$ cat src/rtl/multi_warp_fetcher.sv
// Multi-warp instruction fetcher: per-warp IDLE/PENDING/FETCHED channels sharing one memory port via a round-robin arbiter.
// Optional macro MWF_PERF_COUNTERS_EN adds saturating stall and completed-fetch counters.
module multi_warp_fetcher #(
    parameter int NUM_WARPS   = 4,
    parameter int ADDR_WIDTH  = 12,
    parameter int INSTR_WIDTH = 32
) (
    input  logic                             clk,
    input  logic                             reset,
    input  logic [NUM_WARPS-1:0]             fetch_req,
    input  logic [NUM_WARPS*ADDR_WIDTH-1:0]  pc,
    input  logic [NUM_WARPS-1:0]             fetch_ack,
    output logic                             instruction_mem_read_valid,
    output logic [ADDR_WIDTH-1:0]            instruction_mem_read_address,
    input  logic                             instruction_mem_read_ready,
    input  logic [INSTR_WIDTH-1:0]           instruction_mem_read_data,
    output logic [NUM_WARPS-1:0]             fetch_done,
    output logic [NUM_WARPS*INSTR_WIDTH-1:0] instruction
`ifdef MWF_PERF_COUNTERS_EN
    ,
    output logic [31:0]                      mem_stall_cycles,
    output logic [31:0]                      fetch_count
`endif
);

    localparam int PTR_W = $clog2(NUM_WARPS);

    typedef enum logic [1:0] {W_IDLE, W_PENDING, W_FETCHED} warp_state_e;
    typedef enum logic {ARB_IDLE, ARB_BUSY} arb_state_e;

    warp_state_e            r_wstate     [NUM_WARPS];
    warp_state_e            w_wstate_nxt [NUM_WARPS];
    arb_state_e             r_arb_state;
    arb_state_e             w_arb_nxt;
    logic [PTR_W-1:0]       r_ptr;
    logic [PTR_W-1:0]       r_grant;
    logic [PTR_W-1:0]       w_grant_idx;
    logic [PTR_W-1:0]       w_cand;
    logic                   w_grant_found;
    logic                   w_capture;
    logic [ADDR_WIDTH-1:0]  r_pc    [NUM_WARPS];
    logic [INSTR_WIDTH-1:0] r_instr [NUM_WARPS];
    logic                   r_valid;
    logic [ADDR_WIDTH-1:0]  r_addr;

    // Ready only matters while a request is actually on the bus.
    assign w_capture = r_valid && instruction_mem_read_ready;

    // Round-robin search from r_ptr; descending loop so the closest candidate wins.
    always_comb begin
        w_grant_found = 1'b0;
        w_grant_idx   = r_ptr;
        w_cand        = r_ptr;
        for (int i = NUM_WARPS - 1; i >= 0; i--) begin
            w_cand = r_ptr + PTR_W'(i);
            if (r_wstate[w_cand] == W_PENDING) begin
                w_grant_found = 1'b1;
                w_grant_idx   = w_cand;
            end
        end
    end

    always_comb begin
        w_arb_nxt = r_arb_state;
        case (r_arb_state)
            ARB_IDLE: if (w_grant_found) w_arb_nxt = ARB_BUSY;
            ARB_BUSY: if (w_capture)     w_arb_nxt = ARB_IDLE;
            default:  w_arb_nxt = ARB_IDLE;
        endcase
        for (int w = 0; w < NUM_WARPS; w++) begin
            w_wstate_nxt[w] = r_wstate[w];
            case (r_wstate[w])
                W_IDLE:    if (fetch_req[w]) w_wstate_nxt[w] = W_PENDING;
                W_PENDING: if (w_capture && (r_grant == PTR_W'(w))) w_wstate_nxt[w] = W_FETCHED;
                W_FETCHED: if (fetch_ack[w]) w_wstate_nxt[w] = W_IDLE;
                default:   w_wstate_nxt[w] = W_IDLE;
            endcase
        end
    end

    always_ff @(posedge clk) begin
        if (reset) begin
            r_arb_state <= ARB_IDLE;
            for (int w = 0; w < NUM_WARPS; w++) r_wstate[w] <= W_IDLE;
        end else begin
            r_arb_state <= w_arb_nxt;
            for (int w = 0; w < NUM_WARPS; w++) r_wstate[w] <= w_wstate_nxt[w];
        end
    end

    always_ff @(posedge clk) begin
        if (reset) begin
            r_ptr   <= '0;
            r_grant <= '0;
            r_valid <= 1'b0;
            r_addr  <= '0;
            for (int w = 0; w < NUM_WARPS; w++) begin
                r_pc[w]    <= '0;
                r_instr[w] <= '0;
            end
        end else begin
            for (int w = 0; w < NUM_WARPS; w++) begin
                if (r_wstate[w] == W_IDLE && fetch_req[w])
                    r_pc[w] <= pc[w*ADDR_WIDTH +: ADDR_WIDTH];
            end
            if (r_arb_state == ARB_IDLE && w_grant_found) begin
                r_grant <= w_grant_idx;
                r_ptr   <= w_grant_idx + PTR_W'(1);
                r_valid <= 1'b1;
                r_addr  <= r_pc[w_grant_idx];
            end
            if (w_capture) begin
                r_valid          <= 1'b0;
                r_instr[r_grant] <= instruction_mem_read_data;
            end
        end
    end

`ifdef MWF_PERF_COUNTERS_EN
    logic [31:0] r_stall_cnt;
    logic [31:0] r_fetch_cnt;

    always_ff @(posedge clk) begin
        if (reset) begin
            r_stall_cnt <= '0;
            r_fetch_cnt <= '0;
        end else begin
            if (r_valid && !instruction_mem_read_ready && r_stall_cnt != 32'hFFFF_FFFF)
                r_stall_cnt <= r_stall_cnt + 32'd1;
            if (w_capture && r_fetch_cnt != 32'hFFFF_FFFF)
                r_fetch_cnt <= r_fetch_cnt + 32'd1;
        end
    end

    assign mem_stall_cycles = r_stall_cnt;
    assign fetch_count      = r_fetch_cnt;
`endif

    assign instruction_mem_read_valid   = r_valid;
    assign instruction_mem_read_address = r_addr;

    always_comb begin
        fetch_done  = '0;
        instruction = '0;
        for (int w = 0; w < NUM_WARPS; w++) begin
            fetch_done[w]                               = (r_wstate[w] == W_FETCHED);
            instruction[w*INSTR_WIDTH +: INSTR_WIDTH]   = r_instr[w];
        end
    end

endmodule

$ cat config.mk
export PLATFORM = ihp-sg13g2
export DESIGN_NAME = multi_warp_fetcher
export DESIGN_NICKNAME = d
export VERILOG_FILES = /design/src/rtl/multi_warp_fetcher.sv
export SDC_FILE = /design/constraint.sdc
export NUM_CORES = 1
export LEC_CHECK = 0
export BUFFER_PORTS_ARGS = -buffer_cell sg13g2_buf_2
export CORE_MARGIN = 30
export CORE_UTILIZATION = 54
export CTS_BUF_LIST = sg13g2_buf_16
export CTS_CLUSTER_SIZE = 7
export DETAILED_ROUTE_END_ITERATION = 7
export PLACE_DENSITY = 0.86
export SLEW_MARGIN = 20
export SYNTH_ARGS = -nofsm -noshare
export SYNTH_HDL_FRONTEND = slang
export SYNTH_SLANG_ARGS = --single-unit
$ cat constraint.sdc
create_clock -name clk -period 1.51 [get_ports clk]
set_input_delay 0.302 -clock clk [delete_from_list [all_inputs] [get_ports clk]]
set_output_delay 0.302 -clock clk [all_outputs]
set_load 0.05 [all_outputs]
* After elaboration in Yosys (flattened, before gate mapping) *
Memories as Yosys holds them, arrays and structs flattened. A register that Yosys moved wholly into a read port is not among the register bits.
Cells that the tools add are included.

word-level totals
  bits of input ports = 91
  RAM bits = 184
  memories = 3
  logic and storage cells = 110
  output and inout bits = 145
  register bits after elaboration = 6

memories
  memory    words  width  rd ports  clocked after memory_dff  write ports  line  RTL
  r_instr   4      32     4         0                         4            42    logic [INSTR_WIDTH-1:0] r_instr [NUM_WARPS];
  r_pc      4      12     1         1                         4            41    logic [ADDR_WIDTH-1:0] r_pc [NUM_WARPS];
  r_wstate  4      2      8         1                         4            31    warp_state_e r_wstate [NUM_WARPS];

operators by class
  bitwise logic cells = 9
  reduce and logical (&&, ||, !) cells = 17
  equality and inequality tests = 15
  multiplexer cells = 58
  $add $sub $neg = 4

operators with widths
  cell                                                                   count
  12-bit 2-to-1 mux                                                      4
  2-bit 2-to-1 mux                                                       23
  32-bit 2-to-1 mux                                                      1
  32-bit OR reduction                                                    1
  1-bit 2-to-1 mux                                                       25
  2-bit case mux with 3 select lines                                     4
  2-bit by 1-bit equality test with 1-bit output, second input constant  9
  2-bit equality test, second input constant                             6
  1-bit logical AND                                                      10
  2-bit zero test                                                        5
  1-bit bitwise OR                                                       8
  2-bit by 1-bit adder with 2-bit output, second input constant          2
  2-bit adder, second input constant                                     2
  1-bit case mux with 2 select lines                                     1
  2-bit OR reduction                                                     1
  1-bit inverter                                                         1

* Logic depth before layout (Yosys ltp) *
Gate-level depths: netlist of run 1.
An unclocked memory read counts as a cell.

  word-level depth = 10
  gate-level depth with buffers = 10
  mapped depth without buffers = 7

* Worst setup path before layout of run 1 *
OpenSTA, ideal clock, no wires.

  path kind = reg-to-reg
  from = memory r_wstate[0][0] in the netlist's numbering
  to = register r_addr[10] (netlist: instruction_mem_read_address[10]) (read register of r_pc)
  path slack = 0.130 ns
  required time = 1.391 ns
  arrival time = 1.262 ns
  path buffers = 3
  cell stages (with the launch flop) = 11
  path through = dfrbpq_1 buf_8 nor2b_2 nor3_1 o21ai_1 nand3_1 mux2_1 buf_8 buf_16 mux4_1 a21o_1

RTL lines
  element          line  RTL
  start, declared  31
  end, declared    44    logic [ADDR_WIDTH-1:0] r_addr;

==> impl_metrics.csv, run 1 <==
group,metric,value,unit
power,power_density,727,nW/um^2
timing,max_freq,680,MHz
grt,antenna_found_initial,0,
critical_path,worstSetupStartpointType,"flip-flop",
cells_and_area,final_core_util,0.741,
hold_path,hold_depth,3,
floorplanning,io_pins,236,
hold_path,hp-class,"primary input to flip-flop",
yosys,synth_area_per_cell,17.8,um^2
detailed_routing,wl_per_cell,30.3,um
detailed_routing,postRouteAntennaNets,0,
yosys,ys_warn_count,1,
yosys,synth_area,16400,um^2
yosys,synth.top_cells.by_area,"dfrbpq_1 61%, nand2_1 8.7%, a21oi_1 7.6%",
grt,grt_remaining_overflow,0,
timing,tightest_slew,287,ps
grt,grt_pass1_wl,63600,um
cells_and_area,final_area,22400,um^2
critical_path,crit_type,"flip-flop to flip-flop",
grt,grt_pass1_vias,8227,
hold_path,hold_path.startpoint,"pc[33]",
critical_path,crit_path_max_incr_delay,190,ps
yosys,synthSimpleGateAreaFrac,0.164,
detailed_routing,drt_iter0_drc,517,
critical_path,reg2reg_to,"instruction_mem_read_address[3]",
yosys,synth.distinct_cells,28,
critical_path,critPathMaxFanout,8,
critical_path,arrival,1600,ps
clock_network,cts_buffer_depth,3,
detailed_routing,drcViolationCount,0,
clock_network,htreeDepth,3,
floorplanning,die_h,234,um
cells_and_area,nFillCells,1256,
critical_path,r2r-start,"r_wstate[3][0]",
power,p_clk_frac,0.356,
grt,grt_use_total,0.103,
flow_run,cap_violations,0,
timing,drv_fanout,0,
critical_path,critical_path_buf_inv_count,3,
yosys,synth_compound_gate_area_share,0.127,
detailed_routing,vias,8249,
detailed_routing,firstDrtPassIters,5,
detailed_routing,wirelength,43800,um
clock_network,clk_latency,250,ps
floorplanning,taps,0,
clock_network,cts_tree,"built",
yosys,synth_top_area_cell,"dfrbpq_1",
timing,finClkSkew,3.05,ps
clock_network,cts_sinks,204,
critical_path,critPathCaptureType,"flip-flop",
floorplanning,dieWidth,234,um
power,p_int,0.0130,W
detailed_routing,wl_metal4,1750,um
floorplanning,die_area,54900,um^2
placement,place.gp.congestion,0.581,
power,swShare,0.203,
yosys,synth_top_area_frac,0.609,
clock_network,ctsHoldBuffers,0,
detailed_routing,metal3WireLength,18800,um
detailed_routing,routed.top_layer,"Metal4",
timing,fin_crit_sh,0.974,
critical_path,reg2reg_depth,10,
critical_path,reg2reg_slack,40,ps
yosys,yosysSeqAreaShare,0.609,
detailed_routing,drt-vias-per-instance,5.71,
yosys,ys.flop_type,"dfrbpq_1",
grt,grt_max_degree,9,
detailed_routing,wl_metal2,23200,um
cells_and_area,final_nets,1534,
yosys,synth_seq_cells,204,
yosys,synth_most_common_cell,"dfrbpq_1",
power,leakagePower,659,nW
yosys,synth-xor-area-share,0.000885,
yosys,synth_comb_area_leader,"simple AND/OR/NAND/NOR gates",
critical_path,crit_top_cell,"buf_2",
floorplanning,start_util,0.543,
placement,dp_hpwl,33800,um
cells_and_area,area_growth,36.4,%
cells_and_area,layout-drive-gt1-share,0.220,
placement,placed_area,20400,um^2
hold_path,min_to,"r_pc[2][9]",
power,p_seq_frac,0.490,
placement,port_buffers,235,
power,combPwrFrac,0.154,
yosys,synthMuxAreaShare,0.0347,
timing,rsz0062_at_grt,"yes",
power,p_sw,0.00330,W
timing,period_needed,1470,ps
timing,setup_viol_count_final,0,
clock_network,root_buffer,"buf_16",
clock_network,clk_pin_slew,20,ps
floorplanning,rows,46,
floorplanning,fp.coreArea,30200,um^2
clock_network,cts_made_buffers,39,
yosys,synthCells,921,
outcome,status,"completed",
power,peakVddDrop,13.8,mV
timing,hold_violations,0,
critical_path,cp_top_family,"compound AO/OA/AOI/OAI gates",
timing,slew_violations,0,
cells_and_area,n_antenna_cell,0,
timing,slew_headroom,0.886,
critical_path,cp_slowest_cell,"dfrbpq_2",
yosys,synth.top_cells.by_count,"204 x dfrbpq_1, 196 x nand2_1, 138 x a21oi_1",
timing,fin_tns_setup,0,ps
critical_path,critPathRequiredTime,1640,ps
critical_path,crit_chain,"nor2b_2 -> buf_8 -> nor2_1 -> a22oi_1 -> o21ai_1 -> a21oi_2 -> buf_2 -> buf_2 -> nor3_1 -> a21o_1",
-- power by group through the flow --
stage                     sequential [W]  combinational [W]  clock (W)
after global routing             0.00799            0.00266    0.00601
after CTS                        0.00797            0.00240    0.00582
after detailed placement         0.00801            0.00235          0
final                            0.00797            0.00251    0.00579
after global placement           0.00800            0.00229          0
after floorplan                  0.00817            0.00154          0
-- sequential cells by signal, summed over array words and instances (netlist names), named ones only --
signal / cells
r_wstate: 8
r_pc: 48
instruction_mem_read_address: 12
r_instr: 128
instruction_mem_read_valid: 1
r_ptr: 2
r_arb_state: 1
r_grant: 2
-- worst min-delay path: stages --
cell and delay (ps):
buf_2 60, a22oi_1 50, inv_1 30
-- cell usage in the layout, fill, tap and decap left out, types with 2 or more instances in the layout --
cell,n
buf_2,252
tiehi,204
dfrbpq_1,203
nand2_1,196
a21oi_1,138
buf_1,90
inv_1,72
nand3_1,68
a22oi_1,52
buf_16,42
nor3_1,24
nor2_1,17
mux4_1,14
a21o_1,14
buf_8,8
nand2b_1,7
o21ai_1,7
and2_1,6
buf_4,6
nor2b_1,5
nor2b_2,4
nand3b_1,2
nor4_1,2
and3_1,2
nand2b_2,2
a21oi_2,2
or2_1,2
-- repair_timing --
| item | in CTS | in global routing |
|---|---|---|
| setup buffers | 2 | 2 |
| pin swaps | 1 | 1 |
| endpoints found under the setup margin | 1 | 14 |
| resized for setup | 0 | 10 |
-- routing by layer --
layer | vias up | track usage
Metal2 | 3822 | 0.266
Metal4 | 0 | 0.00104
Metal5 | - | 0
Metal3 | 291 | 0.155
Metal1 | 4136 | -
-- area by class of cell --
cell class / instances / area (um^2) / share of cell area
clock inverter: 1 / 5.44 / 0.000243
timing repair buffer: 356 / 3220 / 0.144
sequential: 204 / 10000 / 0.447
multi-input combinational: 567 / 5390 / 0.241
tie: 204 / 1480 / 0.0662
inverter: 71 / 386 / 0.0173
clock buffer: 42 / 1910 / 0.0851
-- through the flow --
stage	hold WS, ps	setup WS, ps	instances	power (W)
3_3_place_gp	270	71.7	1398	0.0103
2_1_floorplan	259	130	1124	0.00971
3_5_place_dp	279	17.8	1398	0.0104
5_1_grt	200	-16.6	1445	0.0167
4_1_cts	200	4.75	1443	0.0162
6_report	229	38.6	1445	0.0163
-- cell families after synthesis --
logic type	Yosys count
buf+inv	149
mux	16
flops	204
compound gates	213
xor+xnor	1
simple gates	337
other cells	1
-- worst max-delay path by stage --
stage / from / end / slack (ps) / cells past startpoint
after floorplan: r_wstate[0][0] / instruction_mem_read_address[10] / 130 / 10
after global placement: r_wstate[3][1] / instruction_mem_read_address[1] / 70 / 7
after detailed placement: r_wstate[3][1] / instruction_mem_read_address[1] / 20 / 7
after CTS: r_wstate[3][1] / instruction_mem_read_address[11] / 5 / 7
after global routing: r_wstate[0][0] / instruction_mem_read_address[0] / -20 / 8
final: r_wstate[3][0] / instruction_mem_read_address[3] / 40 / 10
Note: power is estimated with default switching activity, not from simulation.
==> run 2: changes to the inputs <==
--- a/config.mk
+++ b/config.mk
@@ -7,11 +7,11 @@
 export LEC_CHECK = 0
 export BUFFER_PORTS_ARGS = -buffer_cell sg13g2_buf_2
 export CORE_MARGIN = 30
-export CORE_UTILIZATION = 54
+export CORE_UTILIZATION = 35
 export CTS_BUF_LIST = sg13g2_buf_16
 export CTS_CLUSTER_SIZE = 7
 export DETAILED_ROUTE_END_ITERATION = 7
-export PLACE_DENSITY = 0.86
+export PLACE_DENSITY = 0.61
 export SLEW_MARGIN = 20
 export SYNTH_ARGS = -nofsm -noshare
 export SYNTH_HDL_FRONTEND = slang
==> run 2 against run 1 <==
Power about the same. Count of clock-buffer cells in the layout unchanged. Critical path depth down 3. Clock power up 1%. Sequential share of layout area down 0.073 points. Sequential power about the same. Register-to-register slack about the same. Via count down 7.4%. First-iteration DRC count down 29%. Critical path type unchanged.
==> impl_metrics.csv, run 2 (synthesis results as in run 1) <==
group,metric,value,unit
cells_and_area,area_growth,36.6,%
detailed_routing,drcViolationCount,0,
clock_network,root_buffer,"buf_16",
detailed_routing,vias,7640,
floorplanning,start_util,0.353,
cells_and_area,nFillCells,2733,
power,p_sw,0.00330,W
grt,antenna_found_initial,0,
clock_network,cts_buffer_depth,3,
power,p_int,0.0130,W
timing,period_needed,1460,ps
detailed_routing,wl_per_cell,30.2,um
power,p_seq_frac,0.489,
critical_path,arrival,1590,ps
timing,finClkSkew,5.49,ps
timing,drv_fanout,0,
timing,rsz0062_at_grt,"no",
critical_path,cp_slowest_cell,"mux4_1",
timing,hold_ws,227,ps
timing,tightest_slew,344,ps
power,combPwrFrac,0.151,
timing,fin_crit_sh,0.967,
cells_and_area,n_antenna_cell,0,
cells_and_area,regMostFlops,"r_instr",
grt,grt_remaining_overflow,0,
critical_path,crit_chain,"nand2b_1 -> mux4_1 -> nand3_1 -> mux2_2 -> buf_4 -> mux4_1 -> a21o_1",
clock_network,cts_tree,"built",
cells_and_area,largest_register_ffs,128,
clock_network,cts_made_buffers,39,
floorplanning,fp.coreArea,46500,um^2
detailed_routing,postRouteAntennaNets,0,
detailed_routing,wirelength,43600,um
clock_network,clk_latency,250,ps
timing,max_freq,685,MHz
grt,grt_pass1_wl,63300,um
timing,slew_violations,0,
floorplanning,die_h,277,um
cells_and_area,final_common_cell,"buf_2",
floorplanning,dieWidth,277,um
critical_path,critPathCaptureType,"flip-flop",
cells_and_area,final_core_util,0.482,
critical_path,critPathRequiredTime,1640,ps
power,peakVddDrop,19.4,mV
clock_network,htreeDepth,3,
outcome,status,"completed",
timing,setup_ws,49.5,ps
placement,dp_hpwl,35800,um
flow_run,cap_violations,0,
power,p_clk_frac,0.360,
floorplanning,taps,0,
cells_and_area,final_cell_mix,"248 x buf_2, 204 x dfrbpq_1, 204 x tiehi, 196 x nand2_1, 138 x a21oi_1",
grt,grt_use_total,0.0741,
timing,fin_tns_setup,0,ps
detailed_routing,drt-vias-per-instance,5.30,
placement,dpl_worst_slack,15.7,ps
placement,place.gp.congestion,0.577,
hold_path,hp-class,"primary input to flip-flop",
power,p_total,0.0163,W
critical_path,reg2reg_slack,50,ps
power,leakagePower,1640,nW
clock_network,clk_pin_slew,20,ps
cells_and_area,final_nets,1531,
floorplanning,rows,57,
critical_path,crit_path_max_incr_delay,230,ps
clock_network,ctsHoldBuffers,0,
power,power_density,726,nW/um^2
detailed_routing,drt_iter0_drc,365,
grt,grt_max_degree,9,
timing,slew_headroom,0.863,
cells_and_area,multi_input_comb_area,5370,um^2
critical_path,critPathMaxFanout,5,
detailed_routing,firstDrtPassIters,5,
placement,port_buffers,235,
cells_and_area,layout-drive-gt1-share,0.220,
critical_path,worstSetupStartpointType,"flip-flop",
critical_path,crit_type,"flip-flop to flip-flop",
timing,setup_viol_count_final,0,
floorplanning,io_pins,236,
floorplanning,die_area,76500,um^2
critical_path,crit_top_cell,"mux4_1",
grt,grt_pass1_vias,8103,
cells_and_area,regArea,9990,um^2
clock_network,cts_sinks,204,
timing,hold_violations,0,
power,swShare,0.203,
## run 2: timing repair
action                                  in CTS  in global routing
setup buffers                                0                  1
gates resized for setup                      0                  6
endpoints found under the setup margin       0                 11
hold endpoints to repair                     0                  0
## run 2: path summary, 6_finish.rpt
path                       start                               to  cells past startpoint
hold reg to reg   r_instr[3][29]                   r_instr[3][29]                      2
setup reg to reg  r_wstate[3][1]  instruction_mem_read_address[0]                      7
hold / removal            pc[20]                       r_pc[1][8]                      3
setup / recovery  r_wstate[3][1]  instruction_mem_read_address[0]                      7
## run 2: cell type report
class                   count  share of cell area
inverters                  71              0.0172
tie cells                 204              0.0661
repair buffers            353               0.146
flip-flops and latches    204               0.446
multi-input cells         567               0.240
clock buffers              42              0.0850
clock inverters             1            0.000243
## run 2: metrics by stage
step,instance area [um^2],instances
detailed placement,20500,1398
finish,22400,1442
CTS,22400,1441
floorplan,17900,1124
global placement,20500,1398
global route,22400,1442
## run 2: power by group through the flow
stage | Combinational (W) | Clock [W] | Sequential, W
2_1_floorplan | 0.00154 | 0 | 0.00817
4_1_cts | 0.00242 | 0.00592 | 0.00796
3_3_place_gp | 0.00238 | 0 | 0.00802
5_1_grt | 0.00265 | 0.00614 | 0.00799
3_5_place_dp | 0.00241 | 0 | 0.00802
6_report | 0.00246 | 0.00585 | 0.00796
## run 2: routing by layer
metal,global-route usage,routed length (um),vias up
Metal1,-,-,4116
Metal2,0.164,21000,3423
Metal3,0.133,21800,101
Metal4,0.00163,714,0
Metal5,0,0,-
## run 2: critical path: cells and delay by family (launching register included)
kind / cells / cell delay (ps)
mux: 3 / 660
compound gates: 1 / 120
simple gates: 2 / 230
buf+inv: 1 / 140
flops: 1 / 190
==> run 3: changes to the inputs <==
==> constraint.sdc (replaced) <==
create_clock -name clk -period 1.51 [get_ports clk]
set_input_delay 0.0755 -clock clk [delete_from_list [all_inputs] [get_ports clk]]
set_output_delay 0.0755 -clock clk [all_outputs]
set_load 0.05 [all_outputs]
==> run 3 against run 2 <==
Global-route usage is 0.15 points higher. Hold slack worse by 200 ps. Non-clock buffer count up 67. Final area grew 4.2%.
==> impl_metrics.csv, run 3 (synthesis results as in run 1) <==
group,metric,value,unit
outcome,status,"completed",
critical_path,worstSetupStartpointType,"flip-flop",
detailed_routing,drt_iter0_drc,350,
cells_and_area,n_antenna_cell,0,
timing,fin_crit_sh,0.952,
grt,grt_use_total,0.0755,
detailed_routing,wl_metal2,22200,um
timing,slew_headroom,0.862,
grt,grt_max_degree,9,
hold_path,hold_path.startpoint,"instruction_mem_read_data[1]",
cells_and_area,layout-drive-gt1-share,0.204,
critical_path,cp_slowest_cell,"nor2b_1",
detailed_routing,vias,8043,
hold_path,hp-class,"primary input to flip-flop",
timing,drv_fanout,0,
cells_and_area,nFillCells,2644,
power,peakVddDrop,9.14,mV
critical_path,critPathRequiredTime,1640,ps
critical_path,crit_top_cell,"mux4_1",
floorplanning,fp.coreArea,46500,um^2
detailed_routing,drt-vias-per-instance,5.33,
floorplanning,taps,0,
placement,place.gp.congestion,0.572,
timing,setup_viol_count_final,0,
detailed_routing,wl_metal4,660,um
detailed_routing,wirelength,44700,um
critical_path,arrival,1570,ps
critical_path,critPathMaxFanout,8,
cells_and_area,largest_register_ffs,128,
cells_and_area,area_growth,42.3,%
clock_network,clk_latency,250,ps
detailed_routing,wl_per_cell,29.6,um
critical_path,crit_type,"flip-flop to flip-flop",
timing,rsz0062_at_grt,"no",
timing,period_needed,1440,ps
flow_run,cap_violations,0,
grt,grt_remaining_overflow,0,
detailed_routing,firstDrtPassIters,4,
timing,hold_violations,0,
timing,max_freq,696,MHz
floorplanning,dieWidth,277,um
clock_network,htreeDepth,3,
clock_network,clk_pin_slew,20,ps
floorplanning,start_util,0.353,
timing,slew_violations,0,
floorplanning,die_area,76500,um^2
cells_and_area,final_common_cell,"buf_2",
critical_path,crit_path_max_incr_delay,250,ps
grt,grt_pass1_wl,65000,um
floorplanning,io_pins,236,
detailed_routing,drcViolationCount,0,
detailed_routing,postRouteAntennaNets,0,
placement,dp_hpwl,35700,um
placement,port_buffers,235,
timing,hold_ws,26.7,ps
clock_network,cts_tree,"built",
critical_path,critPathCaptureType,"flip-flop",
detailed_routing,metal3WireLength,21800,um
clock_network,root_buffer,"buf_16",
critical_path,r2r-start,"r_wstate[1][0]",
timing,fin_tns_setup,0,ps
critical_path,startpoint,"r_wstate[1][0]",
timing,finClkSkew,5.94,ps
cells_and_area,final_core_util,0.502,
clock_network,cts_made_buffers,39,
grt,antenna_found_initial,0,
timing,tightest_slew,346,ps
clock_network,cts_buffer_depth,3,
grt,grt_pass1_vias,8412,
clock_network,cts_sinks,204,
cells_and_area,final_cell_mix,"254 x buf_2, 204 x dfrbpq_1, 204 x tiehi, 196 x nand2_1, 138 x a21oi_1",
critical_path,crit_chain,"nor2b_1 -> mux4_1 -> nor4_1 -> a21oi_2 -> buf_2 -> mux4_1 -> a21o_1",
cells_and_area,regMostFlops,"r_instr",
power,power_density,697,nW/um^2
floorplanning,rows,57,
power,leakagePower,1600,nW
floorplanning,die_h,277,um
cells_and_area,final_nets,1598,
==> run 3: area by class of cell <==
| class | count | area [um^2] | area share |
|---|---|---|---|
| tie | 204 | 1480 | 0.0634 |
| multi-input combinational | 567 | 5370 | 0.230 |
| sequential | 204 | 9990 | 0.428 |
| clock buffer | 42 | 1910 | 0.0816 |
| inverter | 71 | 386 | 0.0165 |
| clock inverter | 1 | 5.44 | 0.000233 |
| timing repair buffer | 420 | 4210 | 0.180 |
==> run 3: path summary, 6_finish.rpt <==
check | to | slack [ps] | cells after the start
max | instruction_mem_read_address[10] | 70 | 7
min | r_instr[2][1] | 30 | 3
max reg2reg | instruction_mem_read_address[10] | 70 | 7
min reg2reg | r_wstate[1][0] | 290 | 1
==> run 3: repair_timing <==
action | CTS | global route
hold buffers | 68 | 0
setup buffers | 0 | 3
gates resized for setup | 1 | 5
setup endpoints to repair | 3 | 12
pin swaps | 0 | 1
hold endpoints to repair | 91 | 0
==> run 3: per-stage QoR <==
stage                     cells  setup slack (ps)  total power, W  area [um^2]
after floorplan            1124               130         0.00971        17900
after global placement     1395              31.4          0.0103        20300
after detailed placement   1395              2.72          0.0103        20300
after CTS                  1506              36.9          0.0163        23300
after global routing       1509              9.67          0.0168        23400
final                      1509              73.1          0.0163        23400
==> run 3: critical path: cells and delay by family (launching register included) <==
kind | cells | cell delay [ps]
flip-flops | 1 | 210
buffers and inverters | 1 | 170
AND/OR/NAND/NOR | 2 | 310
multiplexers | 2 | 410
AO/OA/AOI/OAI | 2 | 220
==> run 3: metal layers <==
layer	track usage	part of all wire
Metal2	0.172	0.50
Metal3	0.133	0.49
Metal4	0.00112	0.015
Metal5	0	0
==> run 3: report_power, final <==
| part | switching (W) | internal (W) |
|---|---|---|
| Sequential | 0.000181 | 0.00779 |
| Clock | 0.00180 | 0.00404 |
| Combinational | 0.00130 | 0.00116 |
| Total | 0.00328 | 0.0130 |
